### config.mk
export PLATFORM = ihp-sg13g2
export DESIGN_NAME = intr_entry_seq
export DESIGN_NICKNAME = d
export VERILOG_FILES = /design/src/rtl/cpu_pkg.sv /design/src/rtl/intr_edge_sync.sv /design/src/rtl/intr_entry_seq.sv
export SDC_FILE = /design/constraint.sdc
export NUM_CORES = 1
export LEC_CHECK = 0
export ABC_AREA = 1
export BUFFER_PORTS_ARGS = -buffer_cell sg13g2_buf_4
export CORE_MARGIN = 25
export CORE_UTILIZATION = 56
export CTS_BUF_LIST = sg13g2_buf_4 sg13g2_buf_8 sg13g2_buf_16
export CTS_CLUSTER_DIAMETER = 150
export DETAILED_ROUTE_END_ITERATION = 8
export PLACE_DENSITY = 0.87
export SYNTH_ARGS = -nofsm -noshare
export SYNTH_HDL_FRONTEND = slang
export SYNTH_SLANG_ARGS = --single-unit
### constraint.sdc
create_clock -name clk -period 1.6 [get_ports clk]
set_input_delay 0.32 -clock clk [delete_from_list [all_inputs] [get_ports clk]]
set_output_delay 0.32 -clock clk [all_outputs]
set_load 0.1 [all_outputs]
### src/rtl/cpu_pkg.sv
// cpu_pkg: shared definitions for the 8-bit core (flag indices, vectors, interrupt-entry states)
package cpu_pkg;
    localparam int FLAG_Z = 3;
    localparam int FLAG_N = 2;
    localparam int FLAG_C = 1;
    localparam int FLAG_V = 0;
    localparam logic [7:0] VEC_RESET = 8'h00;
    localparam logic [7:0] VEC_INTR = 8'h01;
    typedef enum logic [2:0] {IDLE, DRAIN, PUSH, VEC, LOAD} ie_state_t;
endpackage

### src/rtl/intr_edge_sync.sv
// intr_edge_sync: two-flop synchronizer plus rising-edge detector producing a one-cycle pulse
module intr_edge_sync (
    input  logic clk,
    input  logic rst,
    input  logic async_in,
    output logic pulse
);
    logic s1, s2, e;
    // Kept running through reset so a level already high at release is not seen as an edge
    always_ff @(posedge clk) begin
        s1 <= async_in;
        s2 <= s1;
        e  <= s2;
    end
    assign pulse = s2 & ~e & ~rst;
endmodule

### src/rtl/intr_entry_seq.sv
// intr_entry_seq: interrupt-entry sequencer that pushes the return PC, vectors, and restores flags on RTI
module intr_entry_seq
    import cpu_pkg::*;
#(
    parameter int DW = 8,
    parameter int FW = 4,
    parameter logic [DW-1:0] VEC_ADDR = DW'(VEC_INTR)
) (
    input  logic          clk,
    input  logic          rst,
    input  logic          intr_in,
    input  logic [DW-1:0] pc_next,
    input  logic [FW-1:0] flags_in,
    input  logic [DW-1:0] sp_in,
    input  logic          boundary,
    input  logic          rti_commit,
    input  logic          mem_ack,
    input  logic [DW-1:0] mem_rdata,
    output logic          stall_req,
    output logic          mem_req,
    output logic          mem_we,
    output logic [DW-1:0] mem_addr,
    output logic [DW-1:0] mem_wdata,
    output logic          sp_we,
    output logic [DW-1:0] sp_wdata,
    output logic          pc_load,
    output logic [DW-1:0] pc_load_val,
    output logic          flags_restore,
    output logic [FW-1:0] flags_restore_val,
    output logic          in_service
);
    ie_state_t state;
    logic edge_p, pending;
    logic [DW-1:0] ret_pc, sp_q, vec_q;
    logic [FW-1:0] fshadow;
    intr_edge_sync u_sync (.clk(clk), .rst(rst), .async_in(intr_in), .pulse(edge_p));
    assign stall_req   = state != IDLE;
    assign mem_req     = state == PUSH || state == VEC;
    assign mem_we      = state == PUSH;
    assign mem_addr    = state == PUSH ? sp_q : state == VEC ? VEC_ADDR : '0;
    assign mem_wdata   = state == PUSH ? ret_pc : '0;
    assign pc_load     = state == LOAD;
    assign pc_load_val = state == LOAD ? vec_q : '0;
    always_ff @(posedge clk) begin
        if (rst) begin
            state             <= IDLE;
            pending           <= 1'b0;
            in_service        <= 1'b0;
            ret_pc            <= '0;
            sp_q              <= '0;
            vec_q             <= '0;
            fshadow           <= '0;
            sp_we             <= 1'b0;
            sp_wdata          <= '0;
            flags_restore     <= 1'b0;
            flags_restore_val <= '0;
        end else begin
            sp_we         <= 1'b0;
            flags_restore <= 1'b0;
            // An edge landing in LOAD belongs to the next service, so it survives the clear
            pending       <= edge_p | (pending & state != LOAD);
            if (state == LOAD)
                in_service <= 1'b1;
            else if (rti_commit && in_service) begin
                in_service        <= 1'b0;
                flags_restore     <= 1'b1;
                flags_restore_val <= fshadow;
            end
            case (state)
                IDLE:  if (pending && !in_service) state <= DRAIN;
                DRAIN: if (boundary) begin
                    ret_pc  <= pc_next;
                    fshadow <= flags_in;
                    sp_q    <= sp_in;
                    state   <= PUSH;
                end
                PUSH:  if (mem_ack) begin
                    sp_we    <= 1'b1;
                    sp_wdata <= sp_q - DW'(1);
                    state    <= VEC;
                end
                VEC:   if (mem_ack) begin
                    vec_q <= mem_rdata;
                    state <= LOAD;
                end
                default: state <= IDLE;
            endcase
        end
    end
endmodule

# Word level (Yosys, flattened, before mapping)
# Cells that the tools add are included.
# totals
ff_bits	50
latch_bits	0
ram_bits	0
rom_bits	0
inputBits	34
out_inout_bits	43
elab_cells	59
n_memories	0
# classes
addsub	1
n_mul	0
div_mod_pow	0
order_cmp	0
n_eq_ne	9
shift	0
n_mux	13
n_bitwise	8
reduce_logical	14
# op_table
operator	count
$mux W8	3
$mux W3	4
$pmux W3 S4	1
$ne A2 B2 Y1 const B	4
$reduce_and A2 Y1	4
$sub A8 B1 Y8 const B	1
$eq A3 B2 Y1 const B	2
$mux W1	5
$not A1 Y1	4
$reduce_and A4 Y1	1
$reduce_or A2 Y1	2
$and A1 B1 Y1	3
$eq A3 B1 Y1 const B	1
$eq A3 B3 Y1 const B	1
$logic_not A3 Y1	1
$ne A3 B3 Y1 const B	1
$reduce_bool A3 Y1	1
$logic_and A1 B1 Y1	2
$reduce_bool A2 Y1	1
$logic_not A1 Y1	1
$logic_or A1 B1 Y1	1
$or A1 B1 Y1	1

# Longest topological paths before layout
# Gate-level depths: netlist of run 1.
# logic_depth
word_depth	4
ltp_mapped	8
depth_no_buf	7

# Hierarchy
# Synthesis of run 1 repeated with hierarchy kept, for this count alone.
# hier_totals
hier_cells	259
area_unflattened_um2	4156.6
# by_module_without_submodules
mod	n_inst	cells_per_inst	area_per_inst_um2	seq_area_each_um2
intr_entry_seq	1	253	3978.8	2302.5
intr_edge_sync	1	6	177.8	147.0

# Worst setup path after synthesis of run 1
# Ideal clock, no wire load.
# synth_timing
kind	reg-to-output
start	register state[2]
end	output port pc_load_val[0]
arrival_ns	2.176
required_ns	1.280
slack_ns	-0.896
stages_incl_launch_ff	6
n_path_buf	1
path_cell_list	dfrbpq_1 inv_1 nor3_1 inv_1 buf_1 nor2_1
# synth_between
elab_chain_len	2
# synth_rtl
element	line	rtl
from (decl)	intr_entry_seq.sv:32	ie_state_t state;
from (signal assigned)	intr_entry_seq.sv:46	state <= IDLE;
from (signal assigned)	intr_entry_seq.sv:70	IDLE: if (pending && !in_service) state <= DRAIN;
from (signal assigned)	intr_entry_seq.sv:75	state <= PUSH;
$eq A3 B3 Y1	--	
via pc_load	intr_entry_seq.sv:26	output logic pc_load,
$mux W8	intr_entry_seq.sv:43	assign pc_load_val = state == LOAD ? vec_q : '0;
to (decl)	intr_entry_seq.sv:27	output logic [DW-1:0] pc_load_val,
# The timed path passes the listed nets, and every way through them passes these cells.

# Final worst setup path of run 1
# layout_timing
start	register state[0]
end	output port mem_wdata[7]
# layout_between
elab_chain_len	2
# layout_rtl
element	line	rtl
$eq A3 B2 Y1	intr_entry_seq.sv:41	assign mem_wdata = state == PUSH ? ret_pc : '0;
$mux W8	intr_entry_seq.sv:41	
to (decl)	intr_entry_seq.sv:23	output logic [DW-1:0] mem_wdata,
# No other way between the ends.

==> results of run 1 <==
==> kinds of logic (layout without fill, tap and decap cells) <==
family / after synthesis / in the layout / share of synthesized area
DFF: 50 / 50 / 0.589
xor gates and xnor gates: 3 / 3 / 0.0105
and+or+nand+nor: 62 / 62 / 0.123
AOI/OAI and AO/OA: 84 / 84 / 0.187
buffers and inverters: 57 / 154 / 0.0894
other: 1 / 50 / 0.00174
==> critical path, stage by stage, from the launching register on <==
cell and delay (ns):
sg13g2_dfrbpq_2 0.23, sg13g2_inv_2 0.06, sg13g2_nand2_2 0.07, sg13g2_nor2_2 0.11
sg13g2_inv_4 0.08, sg13g2_buf_2 0.14, sg13g2_nor2_1 0.11, sg13g2_buf_8 0.14
==> Yosys cell counts <==
master	count	area, um2
sg13g2_buf_8	1	23.6
sg13g2_buf_1	8	58.1
sg13g2_nor2_1	32	232
sg13g2_nor3_2	1	16.3
sg13g2_tiehi	1	7.26
sg13g2_nor2b_1	1	9.07
sg13g2_o21ai_1	37	336
sg13g2_xor2_1	1	14.5
sg13g2_nand2_2	2	21.8
sg13g2_a21oi_1	41	372
sg13g2_nor3_1	1	9.07
sg13g2_dfrbpq_1	50	2450
sg13g2_nand3b_1	1	12.7
sg13g2_inv_2	1	7.26
sg13g2_inv_1	41	223
sg13g2_buf_4	1	14.5
sg13g2_nand3_1	8	72.6
sg13g2_a21oi_2	1	14.5
sg13g2_xnor2_1	2	29.0
sg13g2_nor2_2	5	54.4
sg13g2_a22oi_1	5	54.2
sg13g2_nand2b_1	2	18.1
sg13g2_nand2_1	9	65.3
sg13g2_buf_2	5	45.4
==> metal layers <==
metal	routed length, um	vias up	share of wire
Metal5	0	-	0
Metal4	151	0	0.017
Metal3	3570	25	0.40
Metal2	5250	840	0.59
Metal1	-	1107	-
==> final timing paths <==
path / start / endpoint / depth (start not counted)
min reg2reg: u_sync.s1 / u_sync.s2 / 0
max: state[0] / mem_wdata[7] / 7
min: intr_in / u_sync.s1 / 1
max reg2reg: state[0] / sp_wdata[0] / 9
==> cell type report <==
cell class / count / area (um2) / share of cell area
flip-flops and latches: 50 / 2450 / 0.416
multi-input cells: 149 / 1400 / 0.238
repair buffers: 97 / 1280 / 0.216
tie cells: 50 / 363 / 0.0615
inverters: 42 / 240 / 0.0406
clock buffers: 9 / 131 / 0.0221
clock inverters: 6 / 32.7 / 0.00554
==> registers in the layout (all words and copies together), names as in the netlist, 3 cells and up <==
register           flops
ret_pc                 8
sp_q                   8
sp_wdata               8
vec_q                  8
flags_restore_val      4
fshadow                4
state                  3
==> report_power, final <==
group / internal [mW] / total (mW) / switching, mW
combinational: 0.356 / 1.23 / 0.875
sequential: 1.98 / 2.06 / 0.0822
clock: 0.218 / 0.484 / 0.266
==> layout by cell type, fill, tap and decap left out, types with 2 or more instances in the layout <==
| cell | instances |
|---|---|
| sg13g2_buf_2 | 2 |
| sg13g2_a22oi_1 | 5 |
| sg13g2_nor2_2 | 23 |
| sg13g2_nand2_2 | 2 |
| sg13g2_nor3_2 | 2 |
| sg13g2_buf_1 | 18 |
| sg13g2_nand3_1 | 8 |
| sg13g2_o21ai_1 | 37 |
| sg13g2_tiehi | 50 |
| sg13g2_nand2b_1 | 2 |
| sg13g2_dfrbpq_2 | 2 |
| sg13g2_nor2_1 | 14 |
| sg13g2_buf_4 | 85 |
| sg13g2_nand2_1 | 9 |
| sg13g2_inv_2 | 3 |
| sg13g2_inv_1 | 44 |
| sg13g2_dfrbpq_1 | 48 |
| sg13g2_a21oi_1 | 41 |
| sg13g2_xnor2_1 | 2 |
==> repair_timing <==
action / in CTS / in global routing
setup buffers: 0 / 2
pin swaps: 0 / 1
hold buffers: 0 / 0
endpoints found under the setup margin: 1 / 8
resized for setup: 1 / 1
==> report_table.html, run 1 <==
<table>
<tr><th>Metric</th><th>Value</th></tr>
<tr><th colspan="2">Global routing</th></tr>
<tr><td>Largest net degree at the start of global routing</td><td>9</td></tr>
<tr><td>Residual overflow from global routing</td><td>0</td></tr>
<tr><td>Vias in the first global route</td><td>~2000</td></tr>
<tr><td>Metal4 layer usage reported by global route</td><td>0.00203</td></tr>
<tr><td>Number of antenna violations at the first check in global routing</td><td>0</td></tr>
<tr><td>Tot GR Track Use</td><td>0.0673</td></tr>
<tr><td>Grt Metal2 use</td><td>0.185</td></tr>
<tr><td>Metal3 demand-to-capacity share in global routing</td><td>0.0932</td></tr>
<tr><td>Global-route wire length before repair</td><td>13400 um</td></tr>
<tr><td>Grt peak-use layer</td><td>Metal2</td></tr>
<tr><th colspan="2">Floorplan</th></tr>
<tr><td>Die area</td><td>18500 um2</td></tr>
<tr><td>Die H</td><td>136 um</td></tr>
<tr><td>Top-Level Pins</td><td>77</td></tr>
<tr><td>Initial Util</td><td>0.586</td></tr>
<tr><td>Floorplan row count</td><td>22</td></tr>
<tr><td>Chip width</td><td>roughly 140 um</td></tr>
<tr><td>Area inside the core boundary</td><td>7110 um2</td></tr>
<tr><td>Well Taps</td><td>0</td></tr>
<tr><th colspan="2">Routing</th></tr>
<tr><td>Routed vias/inst</td><td>4.89</td></tr>
<tr><td>First DRT Iteration DRCs</td><td>118</td></tr>
<tr><td>Number of remaining DRC errors</td><td>0</td></tr>
<tr><td>Via Count</td><td>1972</td></tr>
<tr><td>Sum of routed wire length over all layers</td><td>8970 um</td></tr>
<tr><td>Antenna violation net count after detailed routing</td><td>0</td></tr>
<tr><td>DR pass1 iterations</td><td>4</td></tr>
<tr><td>Final routed wire length divided by cell count</td><td>roughly 22 um</td></tr>
<tr><th colspan="2">Timing</th></tr>
<tr><td>Worst Clk Skew</td><td>0.00424 ns</td></tr>
<tr><td>Final cycle utilization of the critical path</td><td>0.931</td></tr>
<tr><td>Tmin final</td><td>1.49 ns</td></tr>
<tr><td>Slew at the pin closest to its max-slew limit</td><td>between 0.2 and 0.3 ns</td></tr>
<tr><td>Post-route setup slack</td><td>0.111 ns</td></tr>
<tr><td>Number of max-fanout violations in the final report</td><td>0</td></tr>
<tr><td>Final Hold Viols</td><td>0</td></tr>
<tr><td>Achievable frequency</td><td>between 0.6 and 0.7 GHz</td></tr>
<tr><td>Max-slew headroom at the worst pin</td><td>0.893</td></tr>
<tr><td>Final-report max-slew violation count</td><td>0</td></tr>
<tr><td>Worst Hold Margin</td><td>0.177 ns</td></tr>
<tr><td>Setup violation total in the final timing report</td><td>0</td></tr>
<tr><td>Setup TNS</td><td>0 ns</td></tr>
<tr><th colspan="2">Critical path</th></tr>
<tr><td>R2R Setup Slk</td><td>0.37 ns</td></tr>
<tr><td>Critical path capture point type</td><td>output pin</td></tr>
<tr><td>Required arrival time at the worst endpoint</td><td>1.28 ns</td></tr>
<tr><td>Data arrival time of the critical path</td><td>1.17 ns</td></tr>
<tr><td>Highest fanout seen on the critical path</td><td>8</td></tr>
<tr><td>Worst Path Class, Setup</td><td>reg2out</td></tr>
<tr><td>Setup crit start kind</td><td>flop</td></tr>
<tr><th colspan="2">Synth</th></tr>
<tr><td>Flip-flop and latch count after synthesis</td><td>50</td></tr>
<tr><td>Sequential element share of the synthesized area</td><td>0.589</td></tr>
<tr><td>Number of distinct standard cells referenced by the synthesized netlist</td><td>24</td></tr>
<tr><td>Cell area after synthesis</td><td>~4200 um2</td></tr>
<tr><td>Yosys Warn Count</td><td>1</td></tr>
<tr><td>Post-Synthesis Cells</td><td>about 260</td></tr>
<tr><td>Average cell area after synthesis</td><td>16.2 um2</td></tr>
<tr><th colspan="2">Final layout</th></tr>
<tr><td>Design Area, Final</td><td>5900 um2</td></tr>
<tr><td>Fill cell total of the finished layout</td><td>296</td></tr>
<tr><td>Signed area change from the synthesized netlist to the final layout</td><td>41.8%</td></tr>
<tr><td>Non-Filler Instances</td><td>403</td></tr>
<tr><td>Antenna diode instance count</td><td>0</td></tr>
<tr><td>End-of-flow core utilization</td><td>0.830</td></tr>
<tr><td>Number of nets in the layout</td><td>433</td></tr>
<tr><td>Share of final-layout standard cells stronger than drive strength 1</td><td>0.303</td></tr>
<tr><th colspan="2">Power</th></tr>
<tr><td>Total chip power</td><td>3.78 mW</td></tr>
<tr><td>Standby leakage power</td><td>roughly 120 nW</td></tr>
<tr><td>Highest ir drop seen on vdd</td><td>9.07 mV</td></tr>
<tr><td>Pwr Density</td><td>641 nW/um2</td></tr>
<tr><th colspan="2">Hold path</th></tr>
<tr><td>Worst hold path type</td><td>in2reg</td></tr>
<tr><th colspan="2">Placed design</th></tr>
<tr><td>Final Wtd Congestion</td><td>0.500</td></tr>
<tr><td>Total cell area at the placement stage</td><td>5710 um2</td></tr>
<tr><td>DP Wirelength</td><td>around 7500 um</td></tr>
<tr><td>Worst slack at placement</td><td>0.257 ns</td></tr>
<tr><td>Placed instance count</td><td>roughly 390</td></tr>
<tr><td>Buffers added on ports</td><td>76</td></tr>
<tr><th colspan="2">Clocking</th></tr>
<tr><td>Clock tree root buffer cell</td><td>sg13g2_buf_4</td></tr>
<tr><td>Sinks on Clock Net</td><td>50</td></tr>
<tr><td>Number of levels the H-tree was split into</td><td>3</td></tr>
<tr><td>TritonCTS clock tree</td><td>done</td></tr>
<tr><td>Register clock-pin slew on the reported worst setup and hold paths</td><td>0.05 ns</td></tr>
<tr><td>Skew-Pair Late Insertion Delay</td><td>0.23 ns</td></tr>
<tr><td>Deepest clock path buffer count</td><td>2</td></tr>
<tr><td>Clock buffer count from CTS</td><td>9</td></tr>
<tr><th colspan="2">Status</th></tr>
<tr><td>Status</td><td>finished clean</td></tr>
<tr><th colspan="2">Flow run</th></tr>
<tr><td>Number of maximum-capacitance constraint violations</td><td>0</td></tr>
</table>
(Power assumes the default switching activity.)
==> run 2, diff against run 1 <==
--- a/config.mk
+++ b/config.mk
@@ -7,6 +7,7 @@
 export LEC_CHECK = 0
 export ABC_AREA = 1
 export BUFFER_PORTS_ARGS = -buffer_cell sg13g2_buf_4
+export CORE_ASPECT_RATIO = 1.4
 export CORE_MARGIN = 25
 export CORE_UTILIZATION = 56
 export CTS_BUF_LIST = sg13g2_buf_4 sg13g2_buf_8 sg13g2_buf_16
==> run 2 against run 1 <==
Sequential share of layout area decreased by 0.24 points. Power fell by 0.58%. Flip-flop and latch count is the same. Sequential power about the same. Via count increased by 2.3%. Fmax shrank 0.39%. Critical endpoint is now mem_addr[7].
==> report_table.html, run 2 (synthesis gave the netlist of run 1 again) <==
<table>
<tr><th>Metric</th><th>Value</th></tr>
<tr><th colspan="2">Global routing</th></tr>
<tr><td>Tot GR Track Use</td><td>0.0645 (-0.00286)</td></tr>
<tr><td>Number of antenna violations at the first check in global routing</td><td>0 (unchanged)</td></tr>
<tr><td>Vias in the first global route</td><td>1998 (-1.5%)</td></tr>
<tr><td>Global-route wire length before repair</td><td>13300 um (-0.43%)</td></tr>
<tr><td>Residual overflow from global routing</td><td>0 (unchanged)</td></tr>
<tr><td>Largest net degree at the start of global routing</td><td>9 (unchanged)</td></tr>
<tr><th colspan="2">Routing</th></tr>
<tr><td>Metal2 Wirelength</td><td>4530 um (-14%)</td></tr>
<tr><td>First DRT Iteration DRCs</td><td>122 (+3.4%)</td></tr>
<tr><td>Final routed wire length divided by cell count</td><td>21.2 um (-4.7%)</td></tr>
<tr><td>Wire length on Metal4</td><td>182 um (+21%)</td></tr>
<tr><td>Via Count</td><td>2017 (+2.3%)</td></tr>
<tr><td>DR pass1 iterations</td><td>4 (unchanged)</td></tr>
<tr><td>Metal3 wire length</td><td>3920 um (+9.8%)</td></tr>
<tr><td>Number of remaining DRC errors</td><td>0 (unchanged)</td></tr>
<tr><td>Sum of routed wire length over all layers</td><td>8630 um (-3.8%)</td></tr>
<tr><td>Routed vias/inst</td><td>4.96 (+1.3%)</td></tr>
<tr><td>Antenna violation net count after detailed routing</td><td>0 (unchanged)</td></tr>
<tr><th colspan="2">Final layout</th></tr>
<tr><td>Multi-input gate area</td><td>1400 um2 (unchanged)</td></tr>
<tr><td>Fill cell total of the finished layout</td><td>285 (-3.7%)</td></tr>
<tr><td>Design Area, Final</td><td>5930 um2 (+0.58%)</td></tr>
<tr><td>Signed area change from the synthesized netlist to the final layout</td><td>42.6%</td></tr>
<tr><td>Sequential Area</td><td>2450 um2 (unchanged)</td></tr>
<tr><td>Antenna diode instance count</td><td>0 (unchanged)</td></tr>
<tr><td>Share of final-layout standard cells stronger than drive strength 1</td><td>0.295 (-0.00789)</td></tr>
<tr><td>End-of-flow core utilization</td><td>0.838 (+0.00828)</td></tr>
<tr><td>Number of nets in the layout</td><td>437 (+0.92%)</td></tr>
<tr><td>Commonest non-fill, non-tap cells in the layout</td><td>sg13g2_buf_4, sg13g2_tiehi, sg13g2_dfrbpq_1, sg13g2_inv_1, sg13g2_a21oi_1</td></tr>
<tr><td>Leading cell type in the layout, fill and taps excluded</td><td>sg13g2_buf_4</td></tr>
<tr><th colspan="2">Critical path</th></tr>
<tr><td>Buffer and inverter count on the worst path</td><td>4 (unchanged)</td></tr>
<tr><td>Worst Path Class, Setup</td><td>reg2out</td></tr>
<tr><td>Start of the worst register-to-register path</td><td>state[1]</td></tr>
<tr><td>Critical Path Most Common Cell</td><td>sg13g2_inv_2</td></tr>
<tr><td>Slowest cell on the critical path</td><td>sg13g2_dfrbpq_2</td></tr>
<tr><td>Biggest cell delay along the critical path</td><td>0.23 ns (about the same)</td></tr>
<tr><td>Required arrival time at the worst endpoint</td><td>1.28 ns (about the same)</td></tr>
<tr><td>Critical path capture point type</td><td>output pin</td></tr>
<tr><td>R2R Setup Slk</td><td>0.36 ns (about the same)</td></tr>
<tr><td>Count of cells along the worst register-to-register path</td><td>6 (-3)</td></tr>
<tr><td>Data arrival time of the critical path</td><td>1.18 ns (about the same)</td></tr>
<tr><td>Largest delay share family, worst path</td><td>buffers and inverters</td></tr>
<tr><td>Cell-by-cell trace of the critical path</td><td>inv_2, nand2_2, nor2_2, inv_2, buf_1, nor2_1, buf_4</td></tr>
<tr><td>Setup crit start kind</td><td>flop</td></tr>
<tr><td>Endpoint of the worst register-to-register path</td><td>ret_pc[5]</td></tr>
<tr><td>Highest fanout seen on the critical path</td><td>7 (-1)</td></tr>
<tr><th colspan="2">Clocking</th></tr>
<tr><td>Hold-fix buffer count after cts</td><td>0 (unchanged)</td></tr>
<tr><td>Clock tree root buffer cell</td><td>sg13g2_buf_4</td></tr>
<tr><td>Skew-Pair Late Insertion Delay</td><td>0.23 ns (about the same)</td></tr>
<tr><td>Number of levels the H-tree was split into</td><td>3 (unchanged)</td></tr>
<tr><td>Register clock-pin slew on the reported worst setup and hold paths</td><td>0.05 ns (about the same)</td></tr>
<tr><td>Deepest clock path buffer count</td><td>2 (unchanged)</td></tr>
<tr><td>TritonCTS clock tree</td><td>done</td></tr>
<tr><td>Sinks on Clock Net</td><td>50 (unchanged)</td></tr>
<tr><td>Clock buffer count from CTS</td><td>9 (unchanged)</td></tr>
<tr><th colspan="2">Floorplan</th></tr>
<tr><td>Well Taps</td><td>0 (unchanged)</td></tr>
<tr><td>Top-Level Pins</td><td>77 (unchanged)</td></tr>
<tr><td>Area inside the core boundary</td><td>7080 um2 (-0.41%)</td></tr>
<tr><td>Die H</td><td>152 um (+12%)</td></tr>
<tr><td>Floorplan row count</td><td>26 (+18%)</td></tr>
<tr><td>Chip width</td><td>123 um (-9.8%)</td></tr>
<tr><td>Initial Util</td><td>0.588 (+0.00240)</td></tr>
<tr><td>Die area</td><td>18700 um2 (+0.66%)</td></tr>
<tr><th colspan="2">Power</th></tr>
<tr><td>Highest ir drop seen on vdd</td><td>6.14 mV (-32%)</td></tr>
<tr><td>Total chip power</td><td>3.76 mW (-0.58%)</td></tr>
<tr><td>Pwr Density</td><td>633 nW/um2 (-1.2%)</td></tr>
<tr><td>Switching Power</td><td>1.20 mW (-1.9%)</td></tr>
<tr><td>Fraction of power consumed by combinational cells</td><td>0.321 (-0.005)</td></tr>
<tr><td>Standby leakage power</td><td>115 nW (-1.9%)</td></tr>
<tr><td>P_int</td><td>2.56 mW (about the same)</td></tr>
<tr><td>Share of total power consumed by net switching</td><td>0.319 (-0.00446)</td></tr>
<tr><td>Clk network pwr share</td><td>0.131 (+0.003)</td></tr>
<tr><td>Register share of total power</td><td>0.548 (+0.002)</td></tr>
<tr><th colspan="2">Flow run</th></tr>
<tr><td>Number of maximum-capacitance constraint violations</td><td>0 (unchanged)</td></tr>
<tr><th colspan="2">Timing</th></tr>
<tr><td>Final Hold Viols</td><td>0 (unchanged)</td></tr>
<tr><td>Max-slew headroom at the worst pin</td><td>0.871 (-0.0226)</td></tr>
<tr><td>Slew at the pin closest to its max-slew limit</td><td>0.324 ns (+0.0566 ns)</td></tr>
<tr><td>Achievable frequency</td><td>0.669 GHz (-0.39%)</td></tr>
<tr><td>Number of max-fanout violations in the final report</td><td>0 (unchanged)</td></tr>
<tr><td>Setup violation total in the final timing report</td><td>0 (unchanged)</td></tr>
<tr><td>Tmin final</td><td>1.50 ns (+0.00581 ns)</td></tr>
<tr><td>Final cycle utilization of the critical path</td><td>0.934 (+0.00363)</td></tr>
<tr><td>Final-report max-slew violation count</td><td>0 (unchanged)</td></tr>
<tr><td>Worst Clk Skew</td><td>0.00793 ns (+0.00369 ns)</td></tr>
<tr><th colspan="2">Hold path</th></tr>
<tr><td>Worst hold path type</td><td>in2reg</td></tr>
<tr><td>Worst hold endpoint</td><td>u_sync.s1</td></tr>
<tr><td>Hold Startpoint</td><td>intr_in</td></tr>
<tr><td>Worst hold path cell count</td><td>1 (unchanged)</td></tr>
<tr><th colspan="2">Placed design</th></tr>
<tr><td>Final Wtd Congestion</td><td>0.540 (+7.9%)</td></tr>
<tr><td>DP Wirelength</td><td>7250 um (-3.8%)</td></tr>
<tr><td>Buffers added on ports</td><td>76 (unchanged)</td></tr>
<tr><td>Total cell area at the placement stage</td><td>5730 um2 (+0.32%)</td></tr>
<tr><th colspan="2">Status</th></tr>
<tr><td>Status</td><td>finished clean</td></tr>
</table>
run 2: stage by stage:
step	setup WS [ns]	hold slack, ns	setup TNS (ns)	instances
finish	0.105	0.171	0	407
CTS	0.0288	0.163	0	405
global placement	0.358	0.185	0	390
floorplan	-0.161	0.184	-1.66	306
global route	-0.00813	0.143	-0.0214	407
detailed placement	0.299	0.197	0	390
run 2: power groups by stage:
stage,logic (mW),registers [mW],clock network [mW]
global placement,1.17,2.08,0
detailed placement,1.19,2.08,0
CTS,1.19,2.06,0.501
finish,1.21,2.06,0.490
floorplan,0.729,2.22,0
global route,1.30,2.07,0.554
run 2: worst max-delay path by stage:
stage / start / slack [ns] / endpoint / cells past startpoint
4_1_cts: state[0] / 0.03 / mem_wdata[7] / 7
6_report: state[0] / 0.10 / mem_addr[7] / 7
3_5_place_dp: state[0] / 0.30 / mem_wdata[7] / 7
5_1_grt: state[0] / -0.008 / mem_addr[2] / 7
2_1_floorplan: state[0] / -0.16 / mem_addr[1] / 5
3_3_place_gp: state[0] / 0.36 / mem_addr[1] / 7
run 2: area by class of cell:
type,instances,share of cell area
clock inverter,6,0.00550
sequential,50,0.413
inverter,42,0.0398
tie,50,0.0612
multi-input combinational,149,0.237
timing repair buffer,101,0.221
clock buffer,9,0.0220
run 2: layer usage:
layer	share of wire	vias up	GRT usage
Metal4	0.021	0	0
Metal3	0.45	36	0.102
Metal1	-	1120	-
Metal2	0.52	861	0.163
Metal5	0	-	0
run 2: timing repair:
item / CTS / global route
endpoints found under the setup margin: 0 / 13
setup buffers: 0 / 2
resized for setup: 0 / 4
